==> config.mk <==
export PLATFORM = asap7
export DESIGN_NAME = spike_rate_meter_flat
export DESIGN_NICKNAME = d
export VERILOG_FILES = /design/src/rtl/lif_pkg.sv /design/src/rtl/spike_rate_meter_if.sv /design/src/rtl/spike_edge_detect.sv /design/src/rtl/spike_rate_meter.sv /design/src/flat_wrapper.sv
export SDC_FILE = /design/constraint.sdc
export NUM_CORES = 1
export LEC_CHECK = 0
export ABC_AREA = 1
export ABC_CLOCK_PERIOD_IN_PS = 300
export BUFFER_PORTS_ARGS = -buffer_cell BUFx4_ASAP7_75t_R
export CORE_MARGIN = 1
export CORE_UTILIZATION = 51
export CORNER = BC
export CTS_CLUSTER_DIAMETER = 8
export DETAILED_ROUTE_END_ITERATION = 10
export GPL_ROUTABILITY_DRIVEN = 0
export HOLD_SLACK_MARGIN = 10.0
export PLACE_DENSITY = 0.71
export SLEW_MARGIN = 20
export SYNTH_ARGS = -nofsm -noshare
export SYNTH_HDL_FRONTEND = slang
export SYNTH_SLANG_ARGS = --single-unit
==> constraint.sdc <==
# times in ps, capacitances in fF
create_clock -name clk -period 300 [get_ports clk]
set_clock_uncertainty 5 [all_clocks]
set_input_delay 30 -clock clk [delete_from_list [all_inputs] [get_ports clk]]
set_output_delay 30 -clock clk [all_outputs]
set_load 0.5 [all_outputs]
==> src/rtl/lif_pkg.sv <==
// lif_pkg: default widths shared by the LIF readout blocks plus a saturating increment
package lif_pkg;
    localparam int RATE_CNT_W    = 8;
    localparam int ISI_W         = 12;
    localparam int WINDOW_CYCLES = 64;

    // v + inc, clamped at 2^w - 1
    function automatic logic [31:0] sat_inc(input logic [31:0] v, input logic inc, input int w);
        logic [31:0] mx;
        mx = (w >= 32) ? 32'hFFFF_FFFF : (32'd1 << w) - 32'd1;
        return (inc && v < mx) ? v + 32'd1 : v;
    endfunction
endpackage

==> src/rtl/spike_rate_meter_if.sv <==
// spike_rate_meter_if: {rate, ISI} record channel with valid/ready handshake and overrun flag
interface spike_rate_meter_if import lif_pkg::*; #(
    parameter int CNT_W = RATE_CNT_W,
    parameter int ISI_W = lif_pkg::ISI_W
);
    logic [CNT_W-1:0] rate_out;
    logic [ISI_W-1:0] isi_out;
    logic             out_valid;
    logic             out_ready;
    logic             overrun;

    modport master (output rate_out, isi_out, out_valid, overrun, input out_ready);
    modport slave  (input rate_out, isi_out, out_valid, overrun, output out_ready);
endinterface

==> src/rtl/spike_edge_detect.sv <==
// spike_edge_detect: rising-edge pulse from a spike level; SPIKE_RATE_SYNC_EN adds a 2-flop synchronizer
module spike_edge_detect (
    input  logic clk,
    input  logic rst_n,
    input  logic sig_i,
    output logic evt_o
);
    logic src;
    logic spike_q;
`ifdef SPIKE_RATE_SYNC_EN
    logic [1:0] sync_q;
    // two-flop synchronizer for an asynchronous spike source
    always_ff @(posedge clk or negedge rst_n)
        if (!rst_n) sync_q <= '0;
        else        sync_q <= {sync_q[0], sig_i};
    assign src = sync_q[1];
`else
    assign src = sig_i;
`endif
    // previous level, so a long high level yields a single event
    always_ff @(posedge clk or negedge rst_n)
        if (!rst_n) spike_q <= 1'b0;
        else        spike_q <= src;
    assign evt_o = src & ~spike_q;
endmodule

==> src/rtl/spike_rate_meter.sv <==
// spike_rate_meter: per-window spike count and last inter-spike interval, one record per window
// Optional macro SPIKE_RATE_SYNC_EN synchronizes spike_in before edge detection.
module spike_rate_meter import lif_pkg::*; #(
    parameter int WINDOW_CYCLES = lif_pkg::WINDOW_CYCLES,
    parameter int CNT_W         = RATE_CNT_W,
    parameter int ISI_W         = lif_pkg::ISI_W
) (
    input  logic                      clk,
    input  logic                      rst_n,
    input  logic                      spike_in,
    spike_rate_meter_if.master        bus
);
    localparam int WIN_W = $clog2(WINDOW_CYCLES);

    logic             evt, close, xfer;
    logic [WIN_W-1:0] win_cnt_q, win_cnt_d;
    logic [CNT_W-1:0] spike_cnt_q, spike_cnt_d, cnt_inc, rate_q, rate_d;
    logic [ISI_W-1:0] timer_q, timer_d, timer_inc, last_isi_q, last_isi_d, isi_q, isi_d;
    logic             have_prev_q, have_prev_d, valid_q, valid_d, overrun_q, overrun_d;

    spike_edge_detect u_edge (
        .clk   (clk),
        .rst_n (rst_n),
        .sig_i (spike_in),
        .evt_o (evt)
    );

    // window counting, ISI timing and record/handshake next state
    always_comb begin
        close       = win_cnt_q == WIN_W'(WINDOW_CYCLES - 1);
        xfer        = valid_q & bus.out_ready;
        win_cnt_d   = close ? '0 : win_cnt_q + WIN_W'(1);
        cnt_inc     = CNT_W'(sat_inc(32'(spike_cnt_q), evt, CNT_W));
        spike_cnt_d = close ? '0 : cnt_inc;
        timer_inc   = ISI_W'(sat_inc(32'(timer_q), 1'b1, ISI_W));
        timer_d     = evt ? '0 : timer_inc;
        last_isi_d  = (evt && have_prev_q) ? timer_inc : last_isi_q;
        have_prev_d = have_prev_q | evt;
        rate_d      = close ? cnt_inc : rate_q;
        isi_d       = close ? last_isi_d : isi_q;
        valid_d     = close | (valid_q & ~xfer);
        overrun_d   = overrun_q | (close & valid_q & ~xfer);
    end

    // state registers, cleared asynchronously
    always_ff @(posedge clk or negedge rst_n)
        if (!rst_n) begin
            win_cnt_q   <= '0;
            spike_cnt_q <= '0;
            timer_q     <= '0;
            last_isi_q  <= '0;
            have_prev_q <= 1'b0;
            rate_q      <= '0;
            isi_q       <= '0;
            valid_q     <= 1'b0;
            overrun_q   <= 1'b0;
        end else begin
            win_cnt_q   <= win_cnt_d;
            spike_cnt_q <= spike_cnt_d;
            timer_q     <= timer_d;
            last_isi_q  <= last_isi_d;
            have_prev_q <= have_prev_d;
            rate_q      <= rate_d;
            isi_q       <= isi_d;
            valid_q     <= valid_d;
            overrun_q   <= overrun_d;
        end

    assign bus.rate_out  = rate_q;
    assign bus.isi_out   = isi_q;
    assign bus.out_valid = valid_q;
    assign bus.overrun   = overrun_q;
endmodule

==> src/flat_wrapper.sv <==
// flat-port wrapper written by rule: the top's interface ports become plain ports
module spike_rate_meter_flat import lif_pkg::*;
#(
    parameter int WINDOW_CYCLES = lif_pkg::WINDOW_CYCLES,
    parameter int CNT_W         = RATE_CNT_W,
    parameter int ISI_W         = lif_pkg::ISI_W
)
  (clk, rst_n, spike_in, bus_rate_out, bus_isi_out, bus_out_valid, bus_overrun, bus_out_ready);
  spike_rate_meter_if #(.CNT_W(CNT_W), .ISI_W(ISI_W)) bus_i ();
  input  logic clk;
  input  logic rst_n;
  input  logic spike_in;
  output wire logic [$bits(bus_i.rate_out)-1:0] bus_rate_out;
  output wire logic [$bits(bus_i.isi_out)-1:0] bus_isi_out;
  output wire logic [$bits(bus_i.out_valid)-1:0] bus_out_valid;
  output wire logic [$bits(bus_i.overrun)-1:0] bus_overrun;
  input wire logic [$bits(bus_i.out_ready)-1:0] bus_out_ready;
  assign bus_rate_out = bus_i.rate_out;
  assign bus_isi_out = bus_i.isi_out;
  assign bus_out_valid = bus_i.out_valid;
  assign bus_overrun = bus_i.overrun;
  assign bus_i.out_ready = bus_out_ready;
  spike_rate_meter #(.WINDOW_CYCLES(WINDOW_CYCLES), .CNT_W(CNT_W), .ISI_W(ISI_W)) u_core (.clk(clk), .rst_n(rst_n), .spike_in(spike_in), .bus(bus_i));
endmodule
==> results_dict.tcl, run 1 <==
set metrics [dict create \
    status "complete, no violations" \
    wl_um 625 \
    netlist_area_sq_um 45.3 \
    yosysSeqAreaShare_pct 51.8 \
    startpoint_type "flip-flop" \
    relSlewSlack_pct 64.2 \
    slew_viol_final 0 \
    die_h_um 11.4 \
    ys_seq_elements 62 \
    cts_resized 0 \
    cts_hold_buffers 7 \
    die_w_um 11.4 \
    drive_above_1_share_pct 23.8 \
    rsz0062_at_grt "false" \
    coreArea_sq_um 86.3 \
    clk_latency_ps 45 \
    grt_max_degree 63 \
    numCtsBuffers 9 \
    m2_usage_pct 15.2 \
    p_per_area_mw_per_mm2 11800 \
    io_pins 26 \
    synth_top_area_share_pct 51.8 \
    die_area_sq_um 131 \
    firstDrtPassIters 4 \
    post-route-util_pct 62.1 \
    avgViaCountPerCell 5.58 \
    cts_max_level 3 \
    grt_pass1_vias 2605 \
    port_buffers 25 \
    drtAntennaViolNets 0 \
    fmax_mhz 4480 \
    syn_area_per_cell_sq_um 0.148 \
    vias 2656 \
    hold_viol_final 0 \
    cts_tree "built" \
    fin_nets 407 \
    drc 0 \
    max-cap-violations 0 \
    power_uw 634 \
    tns_ps 0 \
    endpoint_kind "flip-flop" \
    grt_pass1_wl_um 1110 \
    yosysTopAreaCell "DFFASRHQNx1" \
    hold_class "in2reg" \
    vdd_ir_drop_max_mv 3.39 \
    n_fill_cell 483 \
    cts_setup_buffers 0 \
    crit_required_ps 327 \
    cts_buffer_depth 2 \
    post-dp-hpwl_um 442 \
    crit_type "reg2reg" \
    crit_fanout 49 \
    std_cell_rows 34 \
    cts.sinks 62 \
    drt_iter0_drc 68 \
    initial_core_util_pct 52.6 \
    synthTopCellsByArea "DFFASRHQNx1, NOR2x1, AOI21x1, INVx1, NAND2x1" \
    setup_violations 0 \
    tightest_slew_ps 115 \
    synth_cell_types 25 \
    ys_warn_count 1 \
    gr-usage-m3_pct 11.9 \
    cts_root_buf "BUFx2" \
    wl_per_cell_um 1.31 \
    grt.total_usage_pct 6.37 \
    syn2layout_area_growth_pct 18.0 \
    critPathArrivalTime_ps 250 \
    top_usage_layer "M2" \
    post-route-period-util_pct 74.3 \
    syn-instance-count 306 \
    num_antenna_cells 0 \
    globalRouteOverflowTotal 0 \
    period_minus_slack_ps 223 \
    p_leak_nw 28.6 \
    grtUsagem4_pct 2.52 \
    path_clk_slew_ps 23 \
]
==> routing by layer <==
metal,vias to the layer above,wire length (um),part of all wire [%]
M5,0,16,2.6
M7,-,0,0
M1,1051,-,-
M2,1499,270,43
M6,0,0,0
M3,85,299,48
M4,21,38,6.1
==> per-stage QoR <==
stage / worst slack [ps] / cell area (sq um) / cells / hold WS, ps
2_1_floorplan: 119 / 48.0 / 367 / 8.10
3_3_place_gp: 84.9 / 51.7 / 453 / 31.7
3_5_place_dp: 81.5 / 51.7 / 453 / 32.4
4_1_cts: 78.9 / 53.5 / 476 / 12.9
5_1_grt: 69.6 / 53.5 / 476 / 11.4
6_report: 77.0 / 53.5 / 476 / 14.0
==> power breakdown <==
group / switching [mW] / leakage, nW / total (mW) / internal [mW]
Clock: 0.111 / 0.837 / 0.184 / 0.0727
Sequential: 0.0252 / 7.17 / 0.296 / 0.271
Combinational: 0.0956 / 20.6 / 0.154 / 0.0582
==> worst paths after layout <==
kind	from	to	slack [ps]	cells past startpoint
max reg2reg	u_core.win_cnt_q[0]$_DFF_PN0_	u_core.bus.rate_out[3]$_DFFE_PN0P_	77	7
min	bus_out_ready	u_core.bus.out_valid$_DFF_PN0_	14	4
min in group asynchronous	rst_n	u_core.bus.rate_out[6]$_DFFE_PN0P_	19	3
min reg2reg	u_core.win_cnt_q[0]$_DFF_PN0_	u_core.win_cnt_q[0]$_DFF_PN0_	31	0
max	u_core.win_cnt_q[0]$_DFF_PN0_	u_core.bus.rate_out[3]$_DFFE_PN0P_	77	7
max in group asynchronous	rst_n	u_core.bus.rate_out[7]$_DFFE_PN0P_	219	4
==> placed cells by master, fill, tap and decap left out, types with 3 or more instances in the layout <==
cell / netlist / final
INVx3: 1 / 3
AO21x1: 9 / 9
NOR2x1: 49 / 49
AND2x4: 3 / 3
XOR2x2: 7 / 7
DFFASRHQNx1: 62 / 62
INVx1: 61 / 61
AOI21x1: 31 / 31
NOR2x2: 9 / 9
TIEHIx1: 1 / 62
AND3x1: 5 / 5
NAND2x1: 18 / 18
OAI21x1: 12 / 12
BUFx2: 2 / 19
AND2x2: 13 / 13
NAND2x2: 4 / 4
OA21x2: 5 / 5
BUFx4: 0 / 25
==> logic make-up after synthesis <==
logic type	synth area share, %
simple gates	22.8
compound gates	14.4
buf+inv	8.04
flops	51.8
xor+xnor	2.83
other cells	0.0965
==> state kept, by name, summed over array words and instances (netlist names) <==
register	count
u_core.bus.isi_out	12
u_core.timer_q	12
u_core.bus.overrun	1
u_core.spike_cnt_q	8
u_core.u_edge.spike_q	1
u_core.bus.out_valid	1
u_core.bus.rate_out	8
u_core.last_isi_q	12
u_core.win_cnt_q	6
u_core.have_prev_q	1
==> final cells by class <==
class | instances | area [sq um] | area share [%]
clock buffer | 13 | 1.05 | 1.96
clock inverter | 3 | 0.233 | 0.436
inverter | 62 | 2.74 | 5.12
multi-input combinational | 173 | 18.2 | 33.9
sequential | 62 | 23.5 | 43.9
tap | 68 | 1.98 | 3.70
tie | 62 | 2.71 | 5.07
timing repair buffer | 33 | 3.15 | 5.88
==> Yosys cell counts <==
cell / n
DFFASRHQNx1: 62
INVx1: 61
NOR2x1: 49
AOI21x1: 31
NAND2x1: 18
AND2x2: 13
OAI21x1: 12
AO21x1: 9
NOR2x2: 9
XOR2x2: 7
AND3x1: 5
OA21x2: 5
BUFx3: 4
NAND2x2: 4
AND2x4: 3
AO21x2: 2
BUFx2: 2
OR2x2: 2
OR4x1: 2
AND3x4: 1
BUFx12f: 1
BUFx6f: 1
INVx3: 1
TIEHIx1: 1
XNOR2x2: 1
==> critical path: stages, from the launching register on <==
cell	delay, ps
DFFASRHQNx1	52
NOR2x1	16
AND2x4	19
NAND2x2	10
NOR2x2	11
AND2x4	49
NAND2x1	24
OA21x2	18
Power figures use the tool's default switching activity.
==> run 2: changes to the inputs <==
--- a/config.mk
+++ b/config.mk
@@ -6,7 +6,7 @@
 export NUM_CORES = 1
 export LEC_CHECK = 0
 export ABC_AREA = 1
-export ABC_CLOCK_PERIOD_IN_PS = 300
+export ABC_CLOCK_PERIOD_IN_PS = 205
 export BUFFER_PORTS_ARGS = -buffer_cell BUFx4_ASAP7_75t_R
 export CORE_MARGIN = 1
 export CORE_UTILIZATION = 51
@@ -15,7 +15,7 @@
 export DETAILED_ROUTE_END_ITERATION = 10
 export GPL_ROUTABILITY_DRIVEN = 0
 export HOLD_SLACK_MARGIN = 10.0
-export PLACE_DENSITY = 0.71
+export PLACE_DENSITY = 0.74
 export SLEW_MARGIN = 20
 export SYNTH_ARGS = -nofsm -noshare
 export SYNTH_HDL_FRONTEND = slang
==> constraint.sdc (replaced) <==
# times in ps, capacitances in fF
create_clock -name clk -period 205 [get_ports clk]
set_clock_uncertainty 5 [all_clocks]
set_input_delay 20.5 -clock clk [delete_from_list [all_inputs] [get_ports clk]]
set_output_delay 20.5 -clock clk [all_outputs]
set_load 0.5 [all_outputs]
==> run 2 against run 1 <==
Hold slack improved by 2.5 ps; critical path type unchanged; maximum frequency increased by 12%; utilization increased by 1.5 points; cell count increased by 1.7%.
==> results_dict.tcl, run 2 (same netlist as run 1, synthesis figures left out) <==
set metrics [dict create \
    status "complete, no violations" \
    crit_type "reg2reg" \
    avgViaCountPerCell 5.63 \
    sw_frac_of_total_pct 35.4 \
    grt_pass1_wl_um 1080 \
    firstDrtPassIters 2 \
    std_cell_rows 34 \
    cts_root_buf "BUFx2" \
    combPwrFrac_pct 22.6 \
    p_switching_uw 352 \
    cp_cell_sequence "NOR2x1 -> AND2x4 -> NAND2x2 -> NOR2x2 -> AND2x6 -> BUFx3 -> NOR2x1 -> AOI21x1" \
    post-dp-hpwl_um 453 \
    cp_num_buf_inv 1 \
    p_seq_share_pct 43.7 \
    crit_top_cell "NOR2x1" \
    min_path_cells 5 \
    startpoint "u_core.win_cnt_q[0]$_DFF_PN0_" \
    startpoint_type "flip-flop" \
    initial_core_util_pct 52.6 \
    grt_pass1_vias 2397 \
    globalRouteOverflowTotal 0 \
    drt_iter0_drc 69 \
    hold_viol_final 0 \
    place_inst 459 \
    path_delay_family "simple AND/OR/NAND/NOR gates" \
    cp_slowest_cell "DFFASRHQNx1" \
    slew_viol_final 0 \
    crit_required_ps 232 \
    min_to "u_core.bus.out_valid$_DFF_PN0_" \
    clkPwrFrac_pct 33.7 \
    cts_tree "built" \
    tns_ps 0 \
    hold_class "in2reg" \
    p_per_area_mw_per_mm2 18100 \
    intPower_uw 641 \
    numCtsBuffers 9 \
    syn2layout_area_growth_pct 20.9 \
    die_w_um 11.4 \
    r2r_slack_ps 7 \
    die_h_um 11.4 \
    grt.total_usage_pct 6.29 \
    post-route-period-util_pct 96.8 \
    layout_common_cells "DFFASRHQNx1, TIEHIx1, INVx1" \
    n_fill_cell 477 \
    fin_nets 415 \
    crit_fanout 16 \
    worst_r2r_path_depth 8 \
    p_leak_nw 30.2 \
    relSlewSlack_pct 38.3 \
    io_pins 26 \
    timing.rr.start "u_core.win_cnt_q[0]$_DFF_PN0_" \
    critPathArrivalTime_ps 226 \
    wl_um 640 \
    hold_path_startpoint "bus_out_ready" \
    endpoint_kind "flip-flop" \
    max-cap-violations 0 \
    reg2reg_to "u_core.bus.rate_out[2]$_DFFE_PN0P_" \
    drc 0 \
    die_area_sq_um 131 \
    period_minus_slack_ps 198 \
    slowest_delay_ps 52 \
    setup_violations 0 \
    drtAntennaViolNets 0 \
    cts.sinks 62 \
    path_clk_slew_ps 25 \
    clk_latency_ps 46 \
    port_buffers 25 \
    wl_per_cell_um 1.32 \
    tightest_slew_ps 197 \
    coreArea_sq_um 86.3 \
    vdd_ir_drop_max_mv 4.55 \
    stdcell_count 484 \
    cts_max_level 3 \
    grt_max_degree 63 \
    rsz0062_at_grt "false" \
    vias 2723 \
    drive_above_1_share_pct 25.2 \
    fmax_mhz 5040 \
    num_antenna_cells 0 \
    cts_buffer_depth 2 \
]
run 2: changes by cell type in the layout (fill, tap and decap cells not counted), sizes merged:
cell / before / now
INV: 65 / 66
BUF: 46 / 53
run 2: repair_timing:
| item | 4_1_cts | 5_1_grt |
|---|---|---|
| setup buffers | 0 | 1 |
| hold buffers | 8 | 0 |
| resized for setup | 0 | 1 |
| endpoints found under the hold margin | 68 | 0 |
| setup endpoints to repair | 0 | 9 |
run 2: routing by layer:
metal | vias up | track usage, % | routed length (um)
M2 | 1508 | 15.1 | 266
M3 | 123 | 11.4 | 303
M1 | 1067 | - | -
M6 | 0 | 0 | 0
M4 | 25 | 2.04 | 48
M5 | 0 | 2.74 | 22
M7 | - | 0 | 0
run 2: stage by stage:
stage	util, %	worst slack (ps)	cell area (sq um)	hold WS, ps	power (mW)
2_1_floorplan	-	24.0	48.0	-1.40	0.640
3_3_place_gp	60.9	13.2	52.5	23.8	0.665
3_5_place_dp	60.9	9.86	52.5	23.7	0.667
6_report	63.5	6.56	54.8	16.5	0.992
4_1_cts	63.4	4.45	54.7	15.7	0.996
5_1_grt	63.5	0.738	54.8	14.9	1.02
run 2: area by class of cell:
class	instances	area (sq um)	share of cell area, %
Clock buffer	12	1.30	2.37
Clock inverter	4	0.321	0.585
Inverter	62	2.74	5.00
Multi-Input combinational cell	173	18.2	33.2
Sequential cell	62	23.5	42.9
Tap cell	68	1.98	3.62
Tie cell	62	2.71	4.95
Timing Repair Buffer	41	4.07	7.42
run 2: worst max path at each step:
stage                     slack, ps  cells after the start                                  to
after floorplan                  24                      7  u_core.bus.rate_out[0]$_DFFE_PN0P_
after global placement           13                      8  u_core.bus.rate_out[1]$_DFFE_PN0P_
after detailed placement         10                      8   u_core.bus.isi_out[4]$_DFFE_PN0P_
after CTS                         4                      8  u_core.bus.rate_out[2]$_DFFE_PN0P_
after global routing            0.7                      8   u_core.bus.isi_out[4]$_DFFE_PN0P_
final                             7                      8  u_core.bus.rate_out[2]$_DFFE_PN0P_
run 2: worst reg2reg max path, stage delays in order (launching register included):
cell	delay, ps
DFFASRHQNx1	52
NOR2x1	16
AND2x4	17
NAND2x2	9
NOR2x2	11
AND2x6	27
BUFx3	27
NOR2x1	12
AOI21x1	10
run 2: power groups by stage:
stage                     Clock [mW]  Combinational, mW  Sequential [mW]
after floorplan                    0              0.198            0.442
after global placement             0              0.220            0.445
after detailed placement           0              0.222            0.445
after CTS                      0.336              0.226            0.434
after global routing           0.349              0.236            0.437
final                          0.334              0.225            0.434
==> run 3: changes to the inputs <==
--- a/config.mk
+++ b/config.mk
@@ -6,8 +6,9 @@
 export NUM_CORES = 1
 export LEC_CHECK = 0
 export ABC_AREA = 1
-export ABC_CLOCK_PERIOD_IN_PS = 205
+export ABC_CLOCK_PERIOD_IN_PS = 209
 export BUFFER_PORTS_ARGS = -buffer_cell BUFx4_ASAP7_75t_R
+export CORE_ASPECT_RATIO = 1.4
 export CORE_MARGIN = 1
 export CORE_UTILIZATION = 51
 export CORNER = BC
@@ -15,7 +16,7 @@
 export DETAILED_ROUTE_END_ITERATION = 10
 export GPL_ROUTABILITY_DRIVEN = 0
 export HOLD_SLACK_MARGIN = 10.0
-export PLACE_DENSITY = 0.74
+export PLACE_DENSITY = 0.71
 export SLEW_MARGIN = 20
 export SYNTH_ARGS = -nofsm -noshare
 export SYNTH_HDL_FRONTEND = slang
==> constraint.sdc (replaced) <==
# times in ps, capacitances in fF
create_clock -name clk -period 209 [get_ports clk]
set_clock_uncertainty 5 [all_clocks]
set_input_delay 20.9 -clock clk [delete_from_list [all_inputs] [get_ports clk]]
set_output_delay 20.9 -clock clk [all_outputs]
set_load 0.5 [all_outputs]
==> run 3 against run 2 <==
Critical path depth shrank 1; largest power group unchanged; flip-flop and latch count is the same; highest routed layer unchanged; wire length grew 2.7%; hold slack lost 3.1 ps; non-clock buffer count grew 1.
==> results_dict.tcl, run 3 (same netlist as run 1, synthesis figures left out) <==
set metrics [dict create \
    status "complete, no violations" \
    crit_fanout 8 \
    wl_m2_um 242 \
    initial_core_util_pct 51.6 \
    place_inst 473 \
    tightest_slew_ps 220 \
    wl_um 657 \
    p_per_area_mw_per_mm2 18300 \
    maxUsedRoutingLayer "M5" \
    hold_class "in2reg" \
    multiInputGateArea_sq_um 18.2 \
    clkPwrFrac_pct 36.0 \
    vias 2681 \
    cts_root_buf "BUFx4" \
    drc 0 \
    port_buffers 25 \
    p_switching_uw 330 \
    post-dp-hpwl_um 487 \
    crit_type "reg2reg" \
    numCtsBuffers 9 \
    fin_nets 416 \
    num_antenna_cells 0 \
    intPower_uw 686 \
    grt_pass1_vias 2661 \
    path_clk_slew_ps 15 \
    cts_max_level 3 \
    std_cell_rows 41 \
    whs_ps 13.5 \
    vdd_ir_drop_max_mv 7.18 \
    sw_frac_of_total_pct 32.5 \
    m3RoutedLength_um 360 \
    grt.total_usage_pct 6.84 \
    startpoint_type "flip-flop" \
    min_to "u_core.u_edge.spike_q$_DFF_PN0_" \
    cts_resized 0 \
    crit_required_ps 235 \
    hold_path_startpoint "spike_in" \
    globalRouteOverflowTotal 0 \
    clk_latency_ps 46 \
    stdcell_count 498 \
    timing.rr.start "u_core.spike_cnt_q[0]$_DFF_PN0_" \
    tns_ps 0 \
    die_h_um 13.2 \
    avgViaCountPerCell 5.38 \
    hold_viol_final 0 \
    critPathArrivalTime_ps 220 \
    cts_tree "built" \
    cts_setup_buffers 0 \
    die_w_um 9.97 \
    wl_per_cell_um 1.32 \
    combPwrFrac_pct 21.9 \
    cts.sinks 62 \
    n_fill_cell 484 \
    reg2reg_to "u_core.bus.rate_out[0]$_DFFE_PN0P_" \
    worst_r2r_path_depth 7 \
    p_leak_nw 30.3 \
    cts_buffer_depth 2 \
    relSlewSlack_pct 31.3 \
    r2r_slack_ps 15 \
    power_mw 1.02 \
    fmax_mhz 5160 \
    rsz0062_at_grt "false" \
    coreArea_sq_um 87.9 \
    io_pins 26 \
    drt_iter0_drc 50 \
    min_path_cells 4 \
    p_seq_share_pct 42.1 \
    drive_above_1_share_pct 25.2 \
    max-cap-violations 0 \
    post-route-period-util_pct 92.7 \
    layout_common_cells "DFFASRHQNx1, TIEHIx1, INVx1" \
    wl_m4_um 32 \
    grt_pass1_wl_um 1160 \
    firstDrtPassIters 4 \
    register_area_sq_um 23.5 \
    grt_max_degree 62 \
    setup_violations 0 \
    endpoint_kind "flip-flop" \
    slew_viol_final 0 \
    period_minus_slack_ps 194 \
    die_area_sq_um 131 \
    syn2layout_area_growth_pct 22.2 \
    drtAntennaViolNets 0 \
]
[run 3: cell types whose count changed in the layout (fill, tap and decap cells not counted)]
cell	previous run	this run
BUFx8	1	0
BUFx6f	4	3
BUFx2	17	11
BUFx12	2	3
AND2x6	1	0
INVx3	4	3
AND2x4	2	3
BUFx4	25	34
INVx5	1	0
[run 3: critical path: stages (launching register included)]
cell and delay (ps):
DFFASRHQNx1 53, NOR2x2 14, AND3x4 24, NAND2x2 10, NOR2x2 21, NOR2x2 12
XOR2x2 27, AOI21x1 10
[run 3: worst max path at each step]
stage / start / end / slack, ps / depth (start not counted)
2_1_floorplan: u_core.spike_cnt_q[0]$_DFF_PN0_ / u_core.bus.rate_out[0]$_DFFE_PN0P_ / 28 / 7
3_3_place_gp: u_core.spike_cnt_q[0]$_DFF_PN0_ / u_core.bus.rate_out[0]$_DFFE_PN0P_ / 22 / 7
3_5_place_dp: u_core.spike_cnt_q[0]$_DFF_PN0_ / u_core.bus.rate_out[0]$_DFFE_PN0P_ / 19 / 7
4_1_cts: u_core.spike_cnt_q[0]$_DFF_PN0_ / u_core.bus.rate_out[0]$_DFFE_PN0P_ / 16 / 7
5_1_grt: u_core.spike_cnt_q[0]$_DFF_PN0_ / u_core.bus.rate_out[0]$_DFFE_PN0P_ / 10 / 7
6_report: u_core.spike_cnt_q[0]$_DFF_PN0_ / u_core.bus.rate_out[0]$_DFFE_PN0P_ / 15 / 7
[run 3: per-layer routing]
layer / global-route usage [%] / up-vias
M1: - / 1068
M3: 14.4 / 70
M4: 2.53 / 28
M5: 2.81 / 0
M2: 13.7 / 1515
M7: 0 / -
M6: 0 / 0
[run 3: cell type report]
cell class | instances | area share [%]
inverters | 62 | 4.95
repair buffers | 42 | 7.34
tie cells | 62 | 4.89
multi-input cells | 173 | 32.8
well taps | 82 | 4.32
flip-flops and latches | 62 | 42.4
clock buffers | 13 | 3.05
clock inverters | 2 | 0.263
[run 3: timing repair]
item	CTS	global route
endpoints found under the hold margin	68	0
setup endpoints to repair	0	0
hold buffers	10	0
[run 3: through the flow]
step | worst slack [ps] | utilization, % | area (sq um)
2_1_floorplan | 28.0 | - | 48.0
3_3_place_gp | 21.9 | 60.1 | 52.8
3_5_place_dp | 19.0 | 60.1 | 52.8
4_1_cts | 16.0 | 63.0 | 55.4
5_1_grt | 9.90 | 63.0 | 55.4
6_report | 15.2 | 63.0 | 55.4
[run 3: power groups by stage]
stage	clock network, mW	registers [mW]	logic [mW]
after floorplan	0	0.433	0.195
after global placement	0	0.436	0.217
after detailed placement	0	0.436	0.219
after CTS	0.370	0.428	0.224
after global routing	0.386	0.429	0.237
final	0.366	0.427	0.223
